[config.mk]
export PLATFORM = asap7
export DESIGN_NAME = even_count_run_ctrl
export DESIGN_NICKNAME = d
export VERILOG_FILES = /design/src/rtl/even_count_run_ctrl.sv
export SDC_FILE = /design/constraint.sdc
export NUM_CORES = 1
export LEC_CHECK = 0
export BUFFER_PORTS_ARGS = -buffer_cell BUFx2_ASAP7_75t_R
export CAP_MARGIN = 0
export CORE_MARGIN = 1
export CORE_UTILIZATION = 25
export CORNER = BC
export DETAILED_ROUTE_END_ITERATION = 7
export GPL_TIMING_DRIVEN = 0
export SETUP_SLACK_MARGIN = 15.0
export SYNTH_ARGS = -nofsm -noshare
export SYNTH_HDL_FRONTEND = slang
export SYNTH_SLANG_ARGS = --single-unit
[constraint.sdc]
# times in ps, capacitances in fF
create_clock -name clock -period 290 [get_ports clock]
set_clock_uncertainty 10 [all_clocks]
set_input_delay 58 -clock clock [delete_from_list [all_inputs] [get_ports clock]]
set_output_delay 58 -clock clock [all_outputs]
set_load 1 [all_outputs]
[src/rtl/even_count_run_ctrl.sv]
// Start/stop controller for a downstream even counter: synchronized and debounced buttons,
// IDLE/RUN/HOLD state machine, one-shot auto-stop, wrap pulse and saturating wrap tally.
module even_count_run_ctrl #(
    parameter int unsigned DEBOUNCE_CYCLES = 4
) (
    input  logic       clock,
    input  logic       reset,
    input  logic       btn_start,
    input  logic       btn_stop,
    input  logic       one_shot,
    input  logic [3:0] count_in,
    output logic       run,
    output logic       paused,
    output logic       wrap_pulse,
    output logic [7:0] wrap_count
);

    localparam logic [3:0] LastCnt  = 4'(DEBOUNCE_CYCLES - 1);
    localparam logic [3:0] CountTop = 4'd14;

    typedef enum logic [1:0] {StIdle, StRun, StHold} state_e;

    logic [1:0] btn_raw;
    logic [1:0] press;

    assign btn_raw = {btn_stop, btn_start};

    for (genvar i = 0; i < 2; i++) begin : g_btn
        logic       sync1_q, sync2_q;
        logic       level_q, level_d, level_prev_q;
        logic [3:0] cnt_q, cnt_d;

        always_comb begin
            level_d = level_q;
            cnt_d   = 4'd0;
            if (sync2_q != level_q) begin
                if (cnt_q == LastCnt) begin
                    level_d = ~level_q;
                end else begin
                    cnt_d = cnt_q + 4'd1;
                end
            end
        end

        always_ff @(posedge clock or negedge reset) begin
            if (!reset) begin
                sync1_q      <= 1'b0;
                sync2_q      <= 1'b0;
                level_q      <= 1'b0;
                level_prev_q <= 1'b0;
                cnt_q        <= 4'd0;
            end else begin
                sync1_q      <= btn_raw[i];
                sync2_q      <= sync1_q;
                level_q      <= level_d;
                level_prev_q <= level_q;
                cnt_q        <= cnt_d;
            end
        end

        // Rising edge of the accepted level, seen for the single cycle after it flips.
        assign press[i] = level_q & ~level_prev_q;
    end

    logic       start_ev, stop_ev, at_top;
    state_e     state_q, state_d;
    logic       wc_clear;
    logic       run_q, paused_q, wrap_q, wrap_d;
    logic [7:0] wrap_count_q, wrap_count_d;

    assign start_ev = press[0];
    assign stop_ev  = press[1];
    assign at_top   = (count_in == CountTop);

    always_comb begin
        state_d  = state_q;
        wc_clear = 1'b0;
        unique case (state_q)
            StIdle: begin
                // Stop wins over a simultaneous start.
                if (!stop_ev && start_ev) begin
                    state_d  = StRun;
                    wc_clear = 1'b1;
                end
            end
            StRun: begin
                if (stop_ev) begin
                    state_d = StHold;
                end else if (one_shot && at_top) begin
                    state_d = StIdle;
                end
            end
            StHold: begin
                if (stop_ev) begin
                    state_d  = StIdle;
                    wc_clear = 1'b1;
                end else if (start_ev) begin
                    state_d = StRun;
                end
            end
            default: state_d = StIdle;
        endcase
    end

    always_comb begin
        wrap_d       = run_q && at_top;
        wrap_count_d = wrap_count_q;
        if (wc_clear) begin
            wrap_count_d = 8'd0;
        end else if (wrap_d && (wrap_count_q != 8'hFF)) begin
            wrap_count_d = wrap_count_q + 8'd1;
        end
    end

    always_ff @(posedge clock or negedge reset) begin
        if (!reset) begin
            state_q      <= StIdle;
            run_q        <= 1'b0;
            paused_q     <= 1'b0;
            wrap_q       <= 1'b0;
            wrap_count_q <= 8'd0;
        end else begin
            state_q      <= state_d;
            run_q        <= (state_d == StRun);
            paused_q     <= (state_d == StHold);
            wrap_q       <= wrap_d;
            wrap_count_q <= wrap_count_d;
        end
    end

    assign run        = run_q;
    assign paused     = paused_q;
    assign wrap_pulse = wrap_q;
    assign wrap_count = wrap_count_q;

endmodule

Word level (Yosys, flattened, before mapping)
Cells that the tools add are included.
{"block": "word_totals", "regBits": 29, "latch_bits": 0, "ram_bits": 0, "romBits": 0, "input_bits": 9, "wordCells": 58, "n_memories": 0}
{"block": "classes", "add_sub_neg": 3, "mul": 0, "div": 0, "order_cmp": 0, "n_eq_ne": 10, "n_shift": 0, "n_mux": 15, "bitwise": 6, "n_reduce_logical": 9}
{"op": "4-bit two-way mux", "n": 4}
{"op": "8-bit two-way mux", "n": 2}
{"op": "2-bit two-way mux", "n": 5}
{"op": "4-bit by 1-bit adder with 4-bit output (second input constant)", "n": 2}
{"op": "8-bit by 1-bit adder with 8-bit output (second input constant)", "n": 1}
{"op": "4-bit by 2-bit == test with 1-bit output (second input constant)", "n": 2}
{"op": "8-bit != test (second input constant)", "n": 1}
{"op": "2-bit case mux with 3 select lines", "n": 1}
{"op": "2-bit by 1-bit == test with 1-bit output (second input constant)", "n": 2}
{"op": "2-bit == test (second input constant)", "n": 2}
{"op": "4-bit == test (second input constant)", "n": 1}
{"op": "1-bit logical AND", "n": 4}
{"op": "1-bit inverter", "n": 4}
{"op": "2-bit AND reduction", "n": 2}
{"op": "1-bit bitwise AND", "n": 2}
{"op": "2-bit zero test", "n": 1}
{"op": "1-bit two-way mux", "n": 2}
{"op": "1-bit != test", "n": 2}
{"op": "1-bit case mux with 2 select lines", "n": 1}
{"op": "2-bit nonzero test", "n": 1}
{"op": "1-bit zero test", "n": 1}

Depth between registers and ports, before layout
Gate-level depths: netlist of the first run.
{"block": "depth", "word_depth": 7, "mapped_depth": 5, "depth_no_buf": 4}

Worst setup path before layout of the first run
OpenSTA, ideal clock, no wires.
{"block": "synth_path", "kind": "reg2reg", "from": "register wrap_count_q[0] (netlist: wrap_count[0])", "to": "register wrap_count_q[2] (netlist: wrap_count[2])", "setup_time_ps": 5.3, "arrival_time_ps": 184.2, "t_required_ps": 274.7, "slack_ps": 90.6, "path_stages_with_launch": 5, "path_buffers": 0, "path_cell_list": "DFFASRHQNx1 OR5x1 OR4x2 OA211x2 AO21x2"}
{"block": "synth_between", "elab_chain_cells": 3, "elab_cells_between_ends": 6, "classes_between": "add/sub (1); eq/ne (1); mux (2); reduce/logical (2)"}
{"element": "start: declaration", "line_no": "69", "source": "logic [7:0] wrap_count_q, wrap_count_d;"}
{"element": "start signal: assignment", "line_no": "127", "source": "wrap_count_q <= wrap_count_d;"}
{"element": "8-bit by 1-bit adder with 8-bit output or 8-bit != test (tied branches)", "line_no": "111, 110"}
{"element": "8-bit two-way mux or 1-bit logical AND (tied branches)", "line_no": "110", "source": "end else if (wrap_d && (wrap_count_q != 8'hFF)) begin"}
{"element": "8-bit two-way mux or 2-bit nonzero test (tied branches)"}
Parallel ways exist; a longest one is shown, timed or not. The select of a mux whose other input is x is not followed.
A chain may end at the register's enable or synchronous reset.

Worst setup path after layout of the first run
Ends and elaborated chain as after synthesis.

==> metrics.md, run 1 <==
| Metric | Value |
|---|---|
| Status | `completed` |
| Pwr dens | `16200 nW/µm²` |
| Prevailing post-synth register cell | `DFFASRHQNx1` |
| Worst path buffer plus inverter count | `0` |
| Synth top area share | `54.3%` |
| CTS tree | `built` |
| Post-synthesis register bit count | `27` |
| Detailed placer's ending HPWL | `216 µm` |
| Critical-path top delay cell | `DFFASRHQNx1` |
| Number of global-route vias before repair | `1097` |
| Share of post-route cells with drive strength above 1 | `33.1%` |
| CP delay by family, top | `simple AND/OR/NAND/NOR gates` |
| I/O pin count | `20` |
| Commonest cells post-synth | `27 x DFFASRHQNx1, 19 x INVx1, 10 x AND2x2` |
| # hold bufs at CTS | `0` |
| Placed cell count | `224` |
| Maximum vdd drop | `3.54 mV` |
| Fin area | `23.5 µm²` |
| First-pass GRT wire length | `487 µm` |
| Total negative slack | `0 ps` |
| RR Endpoint | `wrap_count[2]$_DFFE_PN0P_` |
| WS Path Type | `reg -> reg` |
| Mapped Area | `18.9 µm²` |
| Hold slack | `4.59 ps` |
| Area Growth Syn to Fin | `24.6%` |
| Minimum clock period | `212 ps` |
| Horiz. Die Dim | `10.7 µm` |
| Total congestion overflow | `0` |
| Routability cong. | `0.520` |
| Post_cts resized | `0` |
| Core Region | `72.3 µm²` |
| Sequential cell area fraction in the yosys report | `54.3%` |
| Latest clock arrival within the worst-skew pair | `38 ps` |
| Slew Limit Fails | `0` |
| Count of warnings emitted by yosys | `1` |
| Slew margin rel. | `73.1%` |
| Reg clk slew, reported paths | `34 ps` |
| MaxCap Viol Count | `0` |
| Reg2Reg Depth | `4` |
| Crit share post-route | `73.0%` |
| Critical-path cell list | `OR5x1 > OR4x2 > OA211x2 > AO21x2` |
| Critical path depth | `4` |
| # DRC | `0` |
| Data arrival time of the critical path | `242 ps` |
| Num Clock Sinks | `27` |
| Fmax | `4.73 GHz` |
| Final setup fails | `0` |
| Post-synth cell types | `26` |
| PortBufs | `19` |
| Layout Utilization | `32.5%` |
| Syn_area_per_cell | `0.161 µm²` |
| # rows | `31` |
| WL per Instance | `1.25 µm` |
| All-Layer GR Usage | `3.31%` |
| Pre-Repair DR Iteration Count | `3` |
| Hold EP | `g_btn[0].sync1_q$_DFF_PN0_` |
| Hold Vio Cnt, Final | `0` |
| Final net count | `176` |
| CTS buffer count | `3` |
| Die footprint | `114 µm²` |
| Clk buf depth | `2` |
| LEAKAGE | `10.6 nW` |
| Cell count after synthesis | `117` |
| Chip height | `10.7 µm` |
| Slew @ Worst Pin | `86.1 ps` |
| Hold Path Origin | `btn_start` |
| Fin cells | `228` |
| Via/cell ratio | `5.12` |
| Dpl cell area | `23.2 µm²` |
| CP Capture Type | `flip-flop` |
| Postcts setup bufs | `0` |
| RSZ-0062 raised after global routing | `no` |
| Crit path launch type | `flip-flop` |
| Initial DRC Count | `29` |
| Cell taking the most area after synthesis | `DFFASRHQNx1` |
| R2r startpoint | `wrap_count[0]$_DFFE_PN0P_` |
| Root Buffer | `BUFx2` |
| Hold crit path type | `in -> reg` |
| CP required | `320 ps` |
| Max incr delay on CP | `61 ps` |
| Antenna Nets Post-Route | `0` |
| Post-synth ARST share | `100%` |
| Diodes inserted | `0` |
| H-tree Lvls | `1` |
| Count leader, synth | `DFFASRHQNx1` |
| R2R Setup Slk | `78 ps` |
| CP max FO | `6` |
| Largest net degree at the start of global routing | `28` |
| Post-Route WL | `284 µm` |
| Initial core utilization | `26.1%` |
| Via count | `1167` |
| Top cells by area, synth | `DFFASRHQNx1 54%, AND2x2 4.6%, INVx1 4.4%` |
| Hold Crit Depth | `1` |
==> cell usage in the layout (no fill, tap or decap), types with 2 or more instances in the layout <==
master,n
NAND2x1,3
XOR2x2,4
INVx1,19
AO32x1,4
BUFx2,22
AND5x1,2
AOI21x1,6
DFFASRHQNx1,27
OR3x1,3
AND2x2,10
NOR2x1,9
OA211x2,4
TIEHIx1,27
OA21x2,3
XNOR2x2,5
AND3x1,5
OR4x1,2
==> cell families (layout without fill, tap and decap cells) <==
logic type,after synthesis,count (layout),share of synthesized area [%]
AND/OR/NAND/NOR,39,39,19.6
flip-flops,27,27,54.3
AO/OA/AOI/OAI,21,21,13.3
buffers and inverters,20,43,4.87
XOR/XNOR,9,9,7.66
other,1,27,0.232
==> report_power, final <==
group	switching, W	internal, W	total (W)
sequential	0.0000288	0.000145	0.000174
clock	0.0000441	0.0000168	0.0000609
combinational	0.0000722	0.0000738	0.000146
==> registers in the layout, indices dropped and copies added, names as in the netlist <==
register / cells
run: 1
g_btn.sync1_q: 2
wrap_pulse: 1
wrap_count: 8
paused: 1
g_btn.level_prev_q: 2
g_btn.cnt_q: 8
g_btn.level_q: 2
g_btn.sync2_q: 2
==> final cells by class <==
cell class,count,area (µm²)
Timing Repair Buffer,19,1.39
Sequential cell,27,10.2
Tap cell,62,1.81
Clock inverter,1,0.0875
Multi-Input combinational cell,69,7.65
Buffer,1,0.0875
Tie cell,27,1.18
Inverter,19,0.831
Clock buffer,3,0.219
Fill cell,344,48.8
==> worst max path at each step <==
stage / startpoint / endpoint
2_1_floorplan: wrap_count[0]$_DFFE_PN0P_ / wrap_count[2]$_DFFE_PN0P_
3_3_place_gp: wrap_count[0]$_DFFE_PN0P_ / wrap_count[2]$_DFFE_PN0P_
3_5_place_dp: wrap_count[0]$_DFFE_PN0P_ / wrap_count[2]$_DFFE_PN0P_
4_1_cts: wrap_count[0]$_DFFE_PN0P_ / wrap_count[1]$_DFFE_PN0P_
5_1_grt: wrap_count[0]$_DFFE_PN0P_ / wrap_count[1]$_DFFE_PN0P_
6_report: wrap_count[0]$_DFFE_PN0P_ / wrap_count[2]$_DFFE_PN0P_
==> stage by stage <==
step	worst slack, ps	power, W
3_5_place_dp	80.6	0.000325
3_3_place_gp	81.4	0.000324
4_1_cts	79.1	0.000385
5_1_grt	74.6	0.000396
2_1_floorplan	90.6	0.000297
6_report	78.4	0.000381
==> metal layers <==
metal | part of all wire [%] | track usage [%] | up-vias | wire (µm)
M3 | 46 | 6.66 | 34 | 132
M1 | - | - | 460 | -
M4 | 8.5 | 1.66 | 5 | 24
M5 | 0.70 | 0.563 | 0 | 2
M6 | 0 | 0 | 0 | 0
M7 | 0 | 0 | - | 0
M2 | 44 | 7.25 | 668 | 125
Note: power is estimated with default switching activity, not from simulation.
==> run 2: changes to the inputs <==
--- a/config.mk
+++ b/config.mk
@@ -5,6 +5,7 @@
 export SDC_FILE = /design/constraint.sdc
 export NUM_CORES = 1
 export LEC_CHECK = 0
+export ABC_AREA = 1
 export BUFFER_PORTS_ARGS = -buffer_cell BUFx2_ASAP7_75t_R
 export CAP_MARGIN = 0
 export CORE_MARGIN = 1
==> constraint.sdc (replaced) <==
# times in ps, capacitances in fF
create_clock -name clock -period 190 [get_ports clock]
set_clock_uncertainty 10 [all_clocks]
set_input_delay 38 -clock clock [delete_from_list [all_inputs] [get_ports clock]]
set_output_delay 38 -clock clock [all_outputs]
set_load 1 [all_outputs]
==> run 2 against run 1 <==
Compared with the run above:
- synthesized cell count increased by 21%
- first-iteration DRC count increased by 14%
- global-route usage about the same
- final area increased by 18%
==> metrics.md, run 2 <==
| Metric | Value |
|---|---|
| Most frequent cells in the layout | `27 x DFFASRHQNx1, 27 x TIEHIx1, 26 x BUFx2, 18 x INVx1, 17 x BUFx3` |
| # DRC | `0` |
| Diodes inserted | `0` |
| PortBufs | `19` |
| Crit path launch type | `flip-flop` |
| Fmax | `5.77 GHz` |
| Share of post-route cells with drive strength above 1 | `38.7%` |
| Status | `completed` |
| Hold Crit Depth | `3` |
| RSZ-0062 raised after global routing | `yes` |
| Hold crit path type | `in -> reg` |
| Slew margin rel. | `72.0%` |
| M4 wire len | `22 µm` |
| LEAKAGE | `14.2 nW` |
| Minimum clock period | `173 ps` |
| Area of the multi-input gates | `9.30 µm²` |
| Initial core utilization | `25.8%` |
| Slew Limit Fails | `0` |
| Latest clock arrival within the worst-skew pair | `38 ps` |
| R2r startpoint | `wrap_count[0]$_DFFE_PN0P_` |
| Root Buffer | `BUFx2` |
| R2R Setup Slk | `17 ps` |
| CP Capture Type | `flip-flop` |
| Chip height | `11.1 µm` |
| Synth top area share | `49.1%` |
| # rows | `33` |
| Hold Vio Cnt, Final | `0` |
| Post-Route WL | `308 µm` |
| MaxCap Viol Count | `0` |
| Pre-Repair DR Iteration Count | `4` |
| Post-synthesis register bit count | `27` |
| NetSw | `0.000266 W` |
| Clk pwr share | `17.5%` |
| Cell count after synthesis | `141` |
| Horiz. Die Dim | `11.1 µm` |
| Area Growth Syn to Fin | `32.9%` |
| Reg2Reg Depth | `7` |
| Prevailing post-synth register cell | `DFFASRHQNx1` |
| Post-synth cell types | `21` |
| Die footprint | `124 µm²` |
| Initial DRC Count | `33` |
| Seq pwr share | `39.8%` |
| Largest net degree at the start of global routing | `28` |
| Post-synth ARST share | `100%` |
| Clk buf depth | `2` |
| Mapped Area | `20.8 µm²` |
| WL per Instance | `1.11 µm` |
| Count leader, synth | `DFFASRHQNx1` |
| Wl on M2 | `134 µm` |
| Final net count | `222` |
| Via/cell ratio | `4.82` |
| Syn_area_per_cell | `0.148 µm²` |
| Switch share | `38.1%` |
| RR Endpoint | `wrap_count[0]$_DFFE_PN0P_` |
| P_int | `0.000432 W` |
| Pwr dens | `25200 nW/µm²` |
| Detailed placer's ending HPWL | `223 µm` |
| Final setup fails | `0` |
| CP required | `208 ps` |
| Total congestion overflow | `0` |
| Num Clock Sinks | `27` |
| Core Region | `80.8 µm²` |
| First-pass GRT wire length | `538 µm` |
| I/O pin count | `20` |
| Sequential Area | `10.2 µm²` |
| H-tree Lvls | `1` |
| Number of global-route vias before repair | `1242` |
| Layout fillers | `388` |
| Cell taking the most area after synthesis | `DFFASRHQNx1` |
| Top cells by area, synth | `DFFASRHQNx1 49%, NAND2x1 6.3%, NOR2x1 5.5%` |
| Slew @ Worst Pin | `89.6 ps` |
| Crit share post-route | `91.3%` |
| All-Layer GR Usage | `3.30%` |
| Via count | `1341` |
| CP max FO | `7` |
| Data arrival time of the critical path | `191 ps` |
| Maximum vdd drop | `5.25 mV` |
| WS Path Type | `reg -> reg` |
| CTS tree | `built` |
| Combinational share of power | `42.7%` |
| Hold EP | `g_btn[0].sync1_q$_DFF_PN0_` |
| Design Power | `0.000698 W` |
| Hold Path Origin | `btn_start` |
| CTS buffer count | `3` |
| Commonest cells post-synth | `27 x DFFASRHQNx1, 21 x INVx1, 15 x NAND2x1` |
| Routability cong. | `0.503` |
| Total negative slack | `0 ps` |
| Sequential cell area fraction in the yosys report | `49.1%` |
| Wire length on M3 | `147 µm` |
| Antenna Nets Post-Route | `0` |
| Reg clk slew, reported paths | `34 ps` |
| Count of warnings emitted by yosys | `1` |
==> run 2: cells by family after synthesis <==
group | Yosys count | share of synthesized area, %
AO/OA/AOI/OAI | 19 | 9.79
XOR/XNOR | 6 | 4.62
buffers and inverters | 26 | 6.08
flip-flops | 27 | 49.1
other | 1 | 0.210
AND/OR/NAND/NOR | 62 | 30.2
==> run 2: worst max path at each step <==
stage / from / endpoint / slack [ps] / depth (start not counted)
after CTS: wrap_count[2]$_DFFE_PN0P_ / wrap_count[2] / 15 / 2
after global placement: wrap_count[1]$_DFFE_PN0P_ / wrap_count[0]$_DFFE_PN0P_ / 8 / 6
final: wrap_count[0]$_DFFE_PN0P_ / wrap_count[0]$_DFFE_PN0P_ / 17 / 7
after detailed placement: wrap_count[1]$_DFFE_PN0P_ / wrap_count[0]$_DFFE_PN0P_ / 8 / 6
after global routing: wrap_count[0]$_DFFE_PN0P_ / wrap_count[0]$_DFFE_PN0P_ / 11 / 7
after floorplan: wrap_count[1]$_DFFE_PN0P_ / wrap_count[0]$_DFFE_PN0P_ / 18 / 6
==> run 2: repair_timing <==
action                                  in CTS  in global routing
gates resized for setup                      1                  3
hold buffers                                 5                  0
setup buffers                               12                  5
pin swaps                                    3                  1
endpoints found under the setup margin      15                 11
endpoints found under the hold margin       20                  0
==> run 2: power by group through the flow <==
| stage | sequential, W | combinational, W | clock, W |
|---|---|---|---|
| after CTS | 0.000278 | 0.000291 | 0.000127 |
| after floorplan | 0.000291 | 0.000216 | 0 |
| after detailed placement | 0.000296 | 0.000254 | 0 |
| final | 0.000277 | 0.000298 | 0.000122 |
| after global routing | 0.000282 | 0.000314 | 0.000131 |
| after global placement | 0.000296 | 0.000252 | 0 |
==> run 2: area by class of cell <==
class	count	area share [%]
Timing Repair Buffer	41	11.9
Sequential cell	27	36.9
Tap cell	66	6.94
Multi-Input combinational cell	87	33.6
Tie cell	27	4.26
Clock buffer	4	1.63
Inverter	26	4.73
==> run 2: layer usage <==
layer  track usage, %  part of all wire (%)  up-vias
M1                  -                     -      549
M2               7.41                    44      737
M3               6.51                    48       49
M4               1.47                   7.1        6
M5              0.678                   1.6        0
M6                  0                     0        0
M7                  0                     0        -
==> run 2: worst max-delay path, stage by stage, from the launching register on <==
cell,delay [ps]
DFFASRHQNx1,51
BUFx3,17
NOR2x2,10
NAND2x2,17
NOR2x2,13
NOR2x2,19
NOR2x1,16
NOR2x2,8
==> run 2: stage by stage <==
| stage | hold slack [ps] | utilization (%) | std cells | instance area (µm²) | worst slack, ps |
|---|---|---|---|---|---|
| global placement | 21.0 | 31.3 | 252 | 25.3 | 7.97 |
| finish | 9.31 | 34.3 | 278 | 27.7 | 16.5 |
| detailed placement | 21.3 | 31.3 | 252 | 25.3 | 7.72 |
| global route | 7.96 | 34.3 | 278 | 27.7 | 11.4 |
| floorplan | 11.1 | - | 167 | 22.0 | 18.4 |
| CTS | 8.57 | 33.7 | 273 | 27.2 | 14.7 |
==> run 3: changes to the inputs <==
--- a/config.mk
+++ b/config.mk
@@ -5,7 +5,6 @@
 export SDC_FILE = /design/constraint.sdc
 export NUM_CORES = 1
 export LEC_CHECK = 0
-export ABC_AREA = 1
 export BUFFER_PORTS_ARGS = -buffer_cell BUFx2_ASAP7_75t_R
 export CAP_MARGIN = 0
 export CORE_MARGIN = 1
==> run 3 against run 2 <==
Compared with the run above:
- critical path depth is 2 lower
- sequential cell count stayed put
- fmax is 5.3% lower
- sequential power is 6% lower
- setup slack worse by 9.7 ps
- critical path type unchanged
- critical endpoint unchanged
- largest cell class unchanged
==> metrics.md, run 3 (same netlist as run 1, synthesis figures left out) <==
| Metric | Value |
|---|---|
| Layout fillers | `360` |
| Worst path buffer plus inverter count | `1` |
| Design Power | `0.000607 W` |
| Crit share post-route | `96.4%` |
| Die footprint | `114 µm²` |
| I/O pin count | `20` |
| Reg clk slew, reported paths | `33 ps` |
| Total congestion overflow | `0` |
| Final net count | `197` |
| Status | `completed` |
| Crit path launch type | `flip-flop` |
| MaxCap Viol Count | `0` |
| Critical-path cell list | `OR5x1 > OR4x2 > BUFx6f > AOI21x1 > OA21x2` |
| CP max FO | `4` |
| Pre-Repair DR Iteration Count | `2` |
| Final setup fails | `0` |
| Area Growth Syn to Fin | `36.3%` |
| # rows | `31` |
| Dpl cell area | `23.4 µm²` |
| Number of global-route vias before repair | `1241` |
| Initial DRC Count | `44` |
| Hold Vio Cnt, Final | `0` |
| Num Clock Sinks | `27` |
| All-Layer GR Usage | `3.66%` |
| Core Region | `72.3 µm²` |
| Maximum vdd drop | `4.83 mV` |
| Antenna Nets Post-Route | `0` |
| # DRC | `0` |
| Via/cell ratio | `4.94` |
| Horiz. Die Dim | `10.7 µm` |
| Fmax | `5.46 GHz` |
| Hold crit path type | `in -> async` |
| Root Buffer | `BUFx2` |
| Slew Limit Fails | `0` |
| Critical-path top delay cell | `DFFASRHQNx1` |
| WL per Instance | `1.23 µm` |
| First-pass GRT wire length | `532 µm` |
| Initial core utilization | `26.1%` |
| Largest net degree at the start of global routing | `28` |
| Latest clock arrival within the worst-skew pair | `37 ps` |
| Data arrival time of the critical path | `201 ps` |
| Clk buf depth | `2` |
| Minimum clock period | `183 ps` |
| Diodes inserted | `0` |
| Pwr dens | `23600 nW/µm²` |
| H-tree Lvls | `1` |
| Max incr delay on CP | `48 ps` |
| Via count | `1229` |
| Fin area | `25.7 µm²` |
| Layout Utilization | `35.5%` |
| LEAKAGE | `13.5 nW` |
| RSZ-0062 raised after global routing | `yes` |
| Post-Route WL | `307 µm` |
| CTS buffer count | `3` |
| Slew margin rel. | `72.7%` |
| Share of post-route cells with drive strength above 1 | `44.4%` |
| PortBufs | `19` |
| Detailed placer's ending HPWL | `212 µm` |
| Routability cong. | `0.500` |
| CP Capture Type | `flip-flop` |
| WS Path Type | `reg -> reg` |
| CTS tree | `built` |
| CP delay by family, top | `simple AND/OR/NAND/NOR gates` |
| Most frequent cells in the layout | `27 x DFFASRHQNx1, 27 x TIEHIx1, 25 x BUFx2, 18 x BUFx3, 13 x INVx1` |
| Slew @ Worst Pin | `87.3 ps` |
| Chip height | `10.7 µm` |
| CP required | `208 ps` |
## run 3: cell type report
cell class	instances	area [µm²]	area share (%)
repair buffers	40	3.25	12.7
inverters	19	0.948	3.69
well taps	62	1.81	7.04
flip-flops and latches	27	10.2	39.8
multi-input cells	69	7.83	30.5
plain buffers	1	0.146	0.568
clock buffers	4	0.292	1.14
tie cells	27	1.18	4.60
## run 3: stage by stage
stage,hold WS (ps),TNS (ps),instances,setup WS (ps)
floorplan,11.1,-8.27,143,-4.02
global placement,21.0,-66.9,224,-14.6
detailed placement,21.1,-69.7,224,-15.0
CTS,8.73,0,242,6.39
global route,7.21,0,249,3.09
finish,9.36,0,249,6.79
## run 3: repair_timing
action / in CTS / in global routing
pin swaps: 3 / 0
endpoints found under the hold margin: 12 / 0
hold buffers: 5 / 0
endpoints found under the setup margin: 11 / 13
setup buffers: 9 / 7
resized for setup: 2 / 9
## run 3: worst reg2reg max path, stage delays in order (launching register included)
cell         delay [ps]
DFFASRHQNx1          48
OR5x1                38
OR4x2                37
BUFx6f               18
AOI21x1               8
OA21x2               15
## run 3: power breakdown
group	total [W]	internal (W)	switching, W
registers	0.000259	0.000221	0.0000380
logic	0.000257	0.000133	0.000124
clock network	0.0000907	0.0000284	0.0000623
## run 3: final timing paths
kind                                             from                          end  slack (ps)  cells after the start
max                         wrap_count[3]$_DFFE_PN0P_    wrap_count[0]$_DFFE_PN0P_           7                      5
min                                             reset    wrap_count[2]$_DFFE_PN0P_           9                      2
max reg2reg                 wrap_count[3]$_DFFE_PN0P_    wrap_count[0]$_DFFE_PN0P_           7                      5
min reg2reg                g_btn[0].sync1_q$_DFF_PN0_   g_btn[0].sync2_q$_DFF_PN0_          22                      1
max in group asynchronous                       reset  g_btn[1].cnt_q[0]$_DFF_PN0_         138                      2
min in group clock                          btn_start   g_btn[0].sync1_q$_DFF_PN0_          10                      3
## run 3: per-layer routing
metal / vias to the layer above / wire [µm] / global-route usage (%)
M7: - / 0 / 0
M6: 0 / 0 / 0
M5: 0 / 10 / 1.24
M4: 12 / 21 / 1.77
M3: 34 / 154 / 7.24
M2: 681 / 122 / 7.65
M1: 502 / - / -
